### src/rtl/rca_seq_ctrl.sv
// rca_seq_ctrl: wide adder that pushes WORDS x 40-bit slices through one
// shared 40-bit ripple-carry slice, one slice per clock. The carry between
// slices is held in a register. Operands come in and results go out on
// valid/ready handshakes.

// 40-bit ripple-carry slice, purely combinational.
module rca_40b (
  input  logic [39:0] a_i,
  input  logic [39:0] b_i,
  input  logic        c_i,
  output logic [39:0] s_o,
  output logic        c_o
);
  logic [40:0] c;

  assign c[0] = c_i;
  for (genvar i = 0; i < 40; i++) begin : g_fa
    assign s_o[i]   = a_i[i] ^ b_i[i] ^ c[i];
    assign c[i+1]   = (a_i[i] & b_i[i]) | (c[i] & (a_i[i] ^ b_i[i]));
  end
  assign c_o = c[40];
endmodule

module rca_seq_ctrl #(
  parameter  int WORDS = 2,
  localparam int W     = 40 * WORDS
) (
  input  logic         clk,
  input  logic         rst_n,
  input  logic         in_valid,
  output logic         in_ready,
  input  logic [W-1:0] a,
  input  logic [W-1:0] b,
  input  logic         cin,
  output logic         out_valid,
  input  logic         out_ready,
  output logic [W-1:0] sum,
  output logic         cout,
  output logic         busy
);
  localparam int IDXW = (WORDS > 1) ? $clog2(WORDS) : 1;

  typedef enum logic [1:0] {S_IDLE, S_RUN, S_DONE} state_t;

  state_t                 state_q, state_d;
  logic [WORDS-1:0][39:0] a_q, b_q, sum_q;
  logic                   carry_q, cout_q;
  logic [IDXW-1:0]        idx_q;
  logic [39:0]            sl_sum;
  logic                   sl_c;
  logic                   last;

  assign last = (idx_q == IDXW'(WORDS - 1));

  // The single shared slice sees only registered operands and carry, so the
  // critical path is one 40-bit ripple regardless of WORDS.
  rca_40b u_slice (
    .a_i (a_q[idx_q]),
    .b_i (b_q[idx_q]),
    .c_i (carry_q),
    .s_o (sl_sum),
    .c_o (sl_c)
  );

  assign sum  = sum_q;
  assign cout = cout_q;

  // State register.
  always_ff @(posedge clk or negedge rst_n) begin
    if (!rst_n) state_q <= S_IDLE;
    else        state_q <= state_d;
  end

  // Next state and handshake outputs, decoded from state only.
  always_comb begin
    state_d   = state_q;
    in_ready  = 1'b0;
    out_valid = 1'b0;
    busy      = 1'b0;
    case (state_q)
      S_IDLE: begin
        in_ready = 1'b1;
        if (in_valid) state_d = S_RUN;
      end
      S_RUN: begin
        busy = 1'b1;
        if (last) state_d = S_DONE;
      end
      S_DONE: begin
        busy      = 1'b1;
        out_valid = 1'b1;
        if (out_ready) state_d = S_IDLE;
      end
      default: state_d = S_IDLE;
    endcase
  end

  // Operand capture on accept, then one slice per RUN cycle. idx stops on
  // the last slice instead of incrementing so it never wraps.
  always_ff @(posedge clk or negedge rst_n) begin
    if (!rst_n) begin
      a_q     <= '0;
      b_q     <= '0;
      sum_q   <= '0;
      carry_q <= 1'b0;
      cout_q  <= 1'b0;
      idx_q   <= '0;
    end else begin
      if (state_q == S_IDLE && in_valid) begin
        a_q     <= a;
        b_q     <= b;
        carry_q <= cin;
        idx_q   <= '0;
      end
      if (state_q == S_RUN) begin
        sum_q[idx_q] <= sl_sum;
        carry_q      <= sl_c;
        if (last) cout_q <= sl_c;
        else      idx_q  <= idx_q + 1'b1;
      end
    end
  end
endmodule

### config.mk
export PLATFORM = ihp-sg13g2
export DESIGN_NAME = rca_seq_ctrl
export DESIGN_NICKNAME = d
export VERILOG_FILES = /design/src/rtl/rca_seq_ctrl.sv
export SDC_FILE = /design/constraint.sdc
export NUM_CORES = 1
export LEC_CHECK = 0
export ABC_CLOCK_PERIOD_IN_PS = 5800
export CORE_MARGIN = 24
export CORE_UTILIZATION = 45
export CTS_CLUSTER_DIAMETER = 40
export DETAILED_ROUTE_END_ITERATION = 12
export DONT_BUFFER_PORTS = 1
export SLEW_MARGIN = 10
export SYNTH_ARGS = -nofsm -noshare
export SYNTH_HDL_FRONTEND = slang
export SYNTH_SLANG_ARGS = --single-unit
### constraint.sdc
create_clock -name clk -period 5.8 [get_ports clk]
set_input_delay 1.45 -clock clk [delete_from_list [all_inputs] [get_ports clk]]
set_output_delay 1.45 -clock clk [all_outputs]
set_load 0.1 [all_outputs]
==> results of run 1 <==
==> registers in the layout, summed over array words and instances (netlist names) <==
signal	count
carry_q	1
sum	80
state_q	2
a_q	80
b_q	80
cout	1
idx_q	1
==> stage by stage <==
step / setup slack [ps] / hold slack [ps]
floorplan: 3380 / 298
finish: 2240 / 324
detailed placement: 2230 / 318
global placement: 2360 / 321
CTS: 2220 / 325
global route: 1800 / 342
==> worst max path at each step <==
stage | endpoint | cells past startpoint
2_1_floorplan | b_q[79] | 6
3_3_place_gp | sum[76] | 19
3_5_place_dp | sum[36] | 19
4_1_cts | sum[36] | 19
5_1_grt | sum[76] | 19
6_report | sum[36] | 19
==> synthesized netlist by cell type, types with 4 or more instances <==
library cell    n  area (um^2)
a21o_1         25          318
a21oi_1        63          572
a221oi_1       18          261
a22oi_1        27          293
and2_1         19          172
and3_1         11          140
and4_1          4         58.1
buf_1          76          552
buf_2           5         45.4
buf_4          15          218
dfrbpq_1      245        12000
inv_1          27          147
mux2_1        165         2990
nand2_1       139         1010
nand2_2         4         43.5
nand2b_1       12          109
nand3_1        29          263
nand3b_1        4         50.8
nand4_1        10          109
nor2_1         73          530
nor2b_1        11         99.8
nor3_1         40          363
o21ai_1       151         1370
or2_1          15          136
or3_1           8          102
xnor2_1        76         1100
xor2_1         42          610
==> cell usage in the layout (no fill, tap or decap), types with 6 or more instances in the layout <==
cell | synthesis | final
a21oi_1 | 63 | 63
buf_1 | 76 | 86
or3_1 | 8 | 8
a21o_1 | 25 | 25
nor2b_1 | 11 | 11
and2_1 | 19 | 19
inv_4 | 1 | 6
o21ai_1 | 151 | 151
inv_2 | 0 | 7
mux2_1 | 165 | 165
a221oi_1 | 18 | 18
buf_16 | 2 | 70
or2_1 | 15 | 15
xor2_1 | 42 | 42
buf_8 | 2 | 15
and3_1 | 11 | 11
dfrbpq_1 | 245 | 245
nand4_1 | 10 | 10
nor2_1 | 73 | 73
inv_1 | 27 | 34
nand2_1 | 139 | 139
a22oi_1 | 27 | 27
nand2b_1 | 12 | 12
nor3_1 | 40 | 40
xnor2_1 | 76 | 76
nand3_1 | 29 | 29
==> final cells by class <==
cell class              instances  area (um^2)  area share
repair buffers                 86          624      0.0229
clock buffers                  85         3530       0.129
flip-flops and latches        245        12000       0.439
multi-input cells             956        10900       0.397
clock inverters                19          143     0.00525
inverters                      28          158     0.00578
==> routing by layer <==
layer   GRT usage  vias up
Metal5          0        -
Metal4          0        2
Metal3      0.136      137
Metal2      0.203     4463
Metal1          -     4936
==> cell families (layout without fill, tap and decap cells) <==
family,after synthesis,after routing,share of synthesized area
compound gates,287,287,0.119
xor+xnor,118,118,0.0715
buf+inv,128,218,0.0463
flops,245,245,0.501
mux,165,165,0.125
simple gates,386,386,0.137
==> metrics.yaml, run 1 <==
synth:
  ys_warn_count: 1
  netlist_area_um2: 24000
  synth_nets: 1494
  postSynthAreaPerCell_um2: 18.0
  synthesis.instances: 1329
  yosysSeqAreaShare: 0.501
  ys_types: 37
  ys.flop_type: "dfrbpq_1"
  yosys_register_bits: 245
routing:
  drt_pass1_iterations: 4
  drtIter0Drc: 428
  wl_metal3_um: 22500
  vias_per_cell: 6.72
  drc: 0
  drtAntennaViolNets: 0
  via_count: 9538
  wl_um: 50000
  wl_metal2_um: 26500
  dr_wl_metal4_um: 991
  top_layer: "Metal5"
  wire_per_inst_um: 35.3
clocking:
  clock_tree.buffer_depth: 3
  root_buffer: "buf_8"
  holdBufCountCts: 0
  cts_made_buffers: 59
  cts_num_sinks: 245
  ctsResizeCount: 0
  post-cts-setup-buffers: 0
  htreeDepth: 3
  cts_tree: "done"
  clkTransAtPathRegs_ps: 20
  insertion_delay_ps: 330
die:
  rows: 60
  die_w_um: 279
  coreArea_um2: 52300
  die_y_um: 279
  tap_cells: 0
  start_util: 0.459
  dieArea_um2: 77700
  io_pins: 249
place:
  place_area_um2: 23600
  gp_congestion: 0.549
  dpl.cell_count: 1315
  port_buffers: 0
  hpwl_um: 38600
job:
  maxCapViolations: 0
critical_path:
  cp_top_family: "buffers and inverters"
  cp.arrival_ps: 3760
  startpoint: "idx_q"
  crit_slowest_cell: "a221oi_1"
  start_kind: "flip-flop"
  r2r-start: "idx_q"
  path_buf_inv: 8
  worst-r2r-setup-slack_ps: 2240
  critPathKind: "reg -> reg"
  worst_setup_path_end_kind: "flip-flop"
  path_common_cell: "buf_1"
  cp_cell_sequence: "buf_1 -> buf_1 -> buf_1 -> buf_1 -> buf_1 -> buf_1 -> buf_1 -> nor3_1 -> a21oi_1 -> a21oi_1 -> o21ai_1 -> nand2_2 -> a221oi_1 -> buf_1 -> a21oi_2 -> or3_1 -> a221oi_1 -> xnor2_1 -> o21ai_1"
  ff2ff_path_depth: 19
  cp_max_fo: 8
  required_ps: 6000
  cpPeakStageDelay_ps: 360
  r2r_end: "sum[36]"
cells_and_area:
  instances_no_fill: 1419
  antennaDiodeCount: 0
  fin_util: 0.523
  areaGrowthSynthToFinish_pct: 14.0
  layout-drive-gt1-share: 0.0768
  final_nets: 1541
  stdcell_area_um2: 27300
  fill_cells: 2742
global_route:
  first_global_vias: 9786
  grt_pass1_wl_um: 74000
  grtUsageTotal: 0.0831
  grt_overflow: 0
  antenna_found_initial: 0
  grt_max_degree: 246
timing:
  slew_headroom: 0.639
  drv_fanout: 0
  drv_slew: 0
  period_share: 0.613
  rsz0062_at_grt: "no"
  setup_tns_ps: 0
  finalSetupViolCount: 0
  max_freq_mhz: 281
  final_hold_viol_count: 0
  worstMarginPinSlew_ps: 904
  skew_ps: 10.3
  final.min_clock_period_ps: 3560
hold_path:
  hp-start: "b_q[51]"
  hold_path_class: "reg -> reg"
  min_path_cells: 1
  hold_end: "b_q[51]"
outcome:
  run_status: "finished, final reports clean"
Power of run 1 is left out: the tool's default activity adds up to more than one toggle a clock period on the data nets, which glitch-free logic cannot reach.
==> inputs of run 2 (changes only) <==
ABC_CLOCK_PERIOD_IN_PS = 3690   (was 5800)
clock period = 3.69 ns   (was 5.8 ns; I/O delays follow)
==> run 2 against run 1 <==
Effect of this change:
- clock-buffer cell count shrank 1
- worst setup slack lost 1700 ps
- fmax grew 14%
- die area is the same
- register-to-register slack lost 1700 ps
- utilization grew 0.090 points
- routed wire length shrank 0.35%
==> metrics.yaml, run 2 (synthesis gave the netlist of run 1 again) <==
timing:
  final_hold_viol_count: 0  # unchanged
  setup_tns_ps: 0  # unchanged
  finalSetupViolCount: 0  # unchanged
  rsz0062_at_grt: "no"
  skew_ps: 11.9  # +1.56 ps
  drv_fanout: 0  # unchanged
  final.min_clock_period_ps: 3110  # -446 ps
  drv_slew: 0  # unchanged
  period_share: 0.843  # +0.230
  slew_headroom: 0.625  # -0.0146
  worstMarginPinSlew_ps: 941  # +36.5 ps
  max_freq_mhz: 321  # +14%
clocking:
  insertion_delay_ps: 330  # about the same
  post-cts-setup-buffers: 0  # unchanged
  clock_tree.buffer_depth: 3  # unchanged
  cts_tree: "done"
  holdBufCountCts: 0  # unchanged
  htreeDepth: 3  # unchanged
  root_buffer: "buf_8"
  clkTransAtPathRegs_ps: 30  # about the same
  cts_made_buffers: 60  # +1.7%
  cts_num_sinks: 245  # unchanged
  ctsResizeCount: 0  # unchanged
die:
  tap_cells: 0  # unchanged
  die_w_um: 279  # unchanged
  die_y_um: 279  # unchanged
  coreArea_um2: 52300  # unchanged
  io_pins: 249  # unchanged
  dieArea_um2: 77700  # unchanged
  rows: 60  # unchanged
  start_util: 0.459  # unchanged
critical_path:
  cp_cell_sequence: "buf_1 -> buf_1 -> buf_1 -> buf_1 -> mux2_1 -> nor2_2 -> nor3_1 -> nand4_1 -> o21ai_1 -> a221oi_1 -> buf_4 -> o21ai_1 -> a221oi_1 -> o21ai_1 -> o21ai_1 -> nor4_2"
  cp_num_cells: 16  # -3
  cp_top_family: "compound AO/OA/AOI/OAI gates"
  crit_slowest_cell: "o21ai_1"
  startpoint: "idx_q"
  cpPeakStageDelay_ps: 360  # about the same
  r2r_end: "carry_q"
  worst_setup_path_end_kind: "flip-flop"
  worst-r2r-setup-slack_ps: 580  # -1660 ps
  crit_end: "carry_q"
  critPathKind: "reg -> reg"
  start_kind: "flip-flop"
  cp.arrival_ps: 3310  # -450 ps
  cp_max_fo: 8  # unchanged
  ff2ff_path_depth: 16  # -3
  required_ps: 3890  # -2110 ps
  path_buf_inv: 5  # -3
  r2r-start: "idx_q"
cells_and_area:
  final_common_cell: "dfrbpq_1"
  final_nets: 1547  # +0.39%
  final_cell_mix: "dfrbpq_1, mux2_1, o21ai_1"
  multi_input_area_um2: 10900  # unchanged
  seq_area_um2: 12000  # unchanged
  fill_cells: 2779  # +1.3%
  layout-drive-gt1-share: 0.0837  # +0.00687
  areaGrowthSynthToFinish_pct: 14.1
  antennaDiodeCount: 0  # unchanged
place:
  hpwl_um: 38500  # -0.26%
  gp_congestion: 0.547  # -0.31%
  port_buffers: 0  # unchanged
global_route:
  grt_overflow: 0  # unchanged
  antenna_found_initial: 0  # unchanged
  grtUsageTotal: 0.0826  # -0.000505
  grt_pass1_wl_um: 73600  # -0.48%
  first_global_vias: 10000  # +2.5%
  grt_max_degree: 246  # unchanged
routing:
  drtIter0Drc: 428  # unchanged
  wl_metal2_um: 26400  # -0.22%
  wl_um: 49900  # -0.35%
  via_count: 9621  # +0.87%
  wire_per_inst_um: 35.1  # -0.56%
  drc: 0  # unchanged
  vias_per_cell: 6.77  # +0.66%
  drt_pass1_iterations: 4  # unchanged
  dr_wl_metal4_um: 965  # -2.6%
  wl_metal3_um: 22400  # -0.66%
  drtAntennaViolNets: 0  # unchanged
job:
  maxCapViolations: 0  # unchanged
outcome:
  run_status: "finished, final reports clean"
hold_path:
  hold_path_class: "reg -> reg"
-- run 2: layout make-up --
cell class / count / area share
Timing Repair Buffer: 91 / 0.0249
Multi-Input combinational cell: 956 / 0.397
Clock inverter: 18 / 0.00577
Sequential cell: 245 / 0.439
Inverter: 28 / 0.00577
Clock buffer: 84 / 0.128
-- run 2: worst min path at each step --
stage	startpoint	end	slack [ps]	cells after the start
3_3_place_gp	b_q[51]	b_q[51]	320	1
5_1_grt	b_q[56]	b_q[56]	340	1
6_report	b_q[56]	b_q[56]	320	1
4_1_cts	b_q[56]	b_q[56]	320	1
2_1_floorplan	b_q[51]	b_q[51]	300	1
3_5_place_dp	b_q[56]	b_q[56]	320	1
-- run 2: stage by stage --
stage | cells | cell area (um^2) | hold slack, ps | setup WS (ps) | util
5_1_grt | 1422 | 27400 | 338 | 248 | 0.524
2_1_floorplan | 1329 | 24000 | 298 | 1620 | -
3_3_place_gp | 1318 | 23700 | 319 | 404 | 0.453
6_report | 1422 | 27400 | 319 | 579 | 0.524
4_1_cts | 1420 | 27300 | 322 | 290 | 0.523
3_5_place_dp | 1318 | 23700 | 315 | 314 | 0.453
-- run 2: metal layers --
| metal | global-route usage | part of all wire | up-vias |
|---|---|---|---|
| Metal1 | - | - | 4946 |
| Metal4 | 0.000111 | 0.019 | 4 |
| Metal5 | 0.000312 | 0.0016 | - |
| Metal2 | 0.203 | 0.53 | 4551 |
| Metal3 | 0.134 | 0.45 | 120 |
Power of run 2 is left out for the same reason.
==> inputs of run 3 (changes only) <==
ABC_AREA = 1   (was not set)
ABC_CLOCK_PERIOD_IN_PS = 3200   (was 3690)
clock period = 3.2 ns   (was 3.69 ns; I/O delays follow)
==> run 3 against run 2 <==
Effect of this change:
- the run now ends with negative setup slack unresolved
- routed wire length decreased by 17%
- sequential share of layout area rose by 4.2 points
- first-iteration DRC count down 26%
- synthesized area shrank 13%
- hold slack worse by 27 ps
- largest cell class unchanged
==> metrics.yaml, run 3 <==
outcome:
  run_status: "finished, violations left"
  violations: "negative setup slack"
critical_path:
  cpPeakStageDelay_ps: 230  # -130 ps
  worst-r2r-setup-slack_ps: -1140  # -1720 ps
  path_common_cell: "nand2_2"
  start_kind: "flip-flop"
  required_ps: 3400  # -490 ps
  cp.arrival_ps: 4530  # +1220 ps
  critPathKind: "reg -> reg"
  cp_max_fo: 7  # -1
  crit_slowest_cell: "dfrbpq_2"
  worst_setup_path_end_kind: "flip-flop"
clocking:
  clkTransAtPathRegs_ps: 30  # about the same
  cts_made_buffers: 52  # -13%
  clock_tree.buffer_depth: 3  # unchanged
  cts_tree: "done"
  cts_num_sinks: 245  # unchanged
  htreeDepth: 3  # unchanged
  insertion_delay_ps: 320  # about the same
  root_buffer: "buf_8"
global_route:
  antenna_found_initial: 0  # unchanged
  grt_overflow: 0  # unchanged
  grt_max_degree: 246  # unchanged
  grt_pass1_wl_um: 60300  # -18%
  first_global_vias: 7889  # -21%
  grtUsageTotal: 0.0769  # -0.00571
timing:
  period_share: 1.36  # +0.513
  whs_ps: 293  # -27.0 ps
  drv_fanout: 0  # unchanged
  drv_slew: 0  # unchanged
  max_freq_mhz: 230  # -28%
  skew_ps: 10.0  # -1.85 ps
  final.min_clock_period_ps: 4340  # +1230 ps
  setup_tns_ps: -19950  # -19,950 ps
  layout_setup_ws_ps: -1140  # -1720 ps
  finalSetupViolCount: 30  # +30
  final_hold_viol_count: 0  # unchanged
  rsz0062_at_grt: "yes"
  worstMarginPinSlew_ps: 646  # -294 ps
  slew_headroom: 0.742  # +0.117
job:
  maxCapViolations: 0  # unchanged
synth:
  synth_nets: 1178  # -21%
  netlist_area_um2: 20800  # -13%
  postSynthAreaPerCell_um2: 20.5  # +14%
  netlist_top_cells_area: "dfrbpq_1, mux2_1, xnor2_1"
  yosys_register_bits: 245  # unchanged
  synth_most_common_cell: "dfrbpq_1"
  synthesis.instances: 1013  # -24%
  synth_top_cell_area_share: 0.578  # +0.0769
  ys.flop_type: "dfrbpq_1"
  yosysTopAreaCell: "dfrbpq_1"
  synthTopCellsByCount: "dfrbpq_1, mux2_1, nor2_1"
  ys_types: 18  # -51%
  ys_warn_count: 1  # unchanged
  yosysSeqAreaShare: 0.578  # +0.0769
place:
  port_buffers: 0  # unchanged
  dpl.cell_count: 1170  # -11%
  hpwl_um: 31800  # -18%
  gp_congestion: 0.546  # -0.18%
cells_and_area:
  antennaDiodeCount: 0  # unchanged
  layout-drive-gt1-share: 0.137  # +0.0531
  final_common_cell: "dfrbpq_1"
  areaGrowthSynthToFinish_pct: 20.1
  instances_no_fill: 1272  # -11%
  final_nets: 1403  # -9.3%
  final_cell_mix: "dfrbpq_1, buf_1, mux2_1"
hold_path:
  hold_path_class: "reg -> reg"
die:
  dieArea_um2: 69100  # -11%
  io_pins: 249  # unchanged
  start_util: 0.457  # -0.00119
  die_y_um: 263  # -5.7%
  coreArea_um2: 45400  # -13%
  tap_cells: 0  # unchanged
  die_w_um: 263  # -5.7%
  rows: 56  # -6.7%
routing:
  dr_wl_metal4_um: 193  # -80%
  drt_pass1_iterations: 4  # unchanged
  drtAntennaViolNets: 0  # unchanged
  drc: 0  # unchanged
  wire_per_inst_um: 32.4  # -7.5%
  vias_per_cell: 5.93  # -12%
  wl_um: 41300  # -17%
  wl_metal2_um: 22200  # -16%
  via_count: 7538  # -22%
  drtIter0Drc: 315  # -26%
  wl_metal3_um: 18900  # -16%
run 3: path summary, 6_finish.rpt:
check	startpoint	endpoint	cells after the start
worst min register to register	a_q[29]	a_q[29]	2
min in group asynchronous	rst_n	sum[33]	0
max in group asynchronous	rst_n	sum[14]	0
worst max-delay path	idx_q	carry_q	84
worst max register to register	idx_q	carry_q	84
worst min-delay path	a_q[29]	a_q[29]	2
run 3: area by class of cell:
cell class / count / area [um^2]
clock inverters: 17 / 116
fillers: 2359 / 20500
repair buffers: 224 / 1680
inverters: 24 / 136
flip-flops and latches: 245 / 12000
clock buffers: 71 / 2850
multi-input cells: 691 / 8170
run 3: layer usage:
layer | GRT usage | part of all wire
Metal5 | 0 | 0
Metal2 | 0.185 | 0.54
Metal3 | 0.128 | 0.46
Metal4 | 0 | 0.0047
run 3: kinds of logic (layout without fill, tap and decap cells):
family | Yosys count | after routing | share of synthesized area
AOI/OAI and AO/OA | 149 | 149 | 0.0652
muxes | 171 | 171 | 0.149
buffers and inverters | 77 | 336 | 0.0289
DFF | 245 | 245 | 0.578
and+or+nand+nor | 293 | 293 | 0.124
xor gates and xnor gates | 78 | 78 | 0.0545
run 3: per-stage QoR:
step | utilization | setup WS, ps | area [um^2]
finish | 0.549 | -1140 | 25000
global route | 0.549 | -1610 | 25000
CTS | 0.547 | -1180 | 24800
detailed placement | 0.482 | -1190 | 21900
global placement | 0.482 | -1080 | 21900
floorplan | - | -1090 | 20800
run 3: timing repair:
item	CTS	global route
hold buffers	0	0
gates resized for setup	0	2
pin swaps	0	6
hold endpoints to repair	0	0
endpoints found under the setup margin	30	36
setup buffers	1	17
run 3: critical path: cells and delay by family, from the launching register on:
family,cells,cell delay [ps]
buffers and inverters,1,100
XOR/XNOR,1,120
flip-flops,1,230
AND/OR/NAND/NOR,82,3720
Power of run 3 is left out for the same reason.
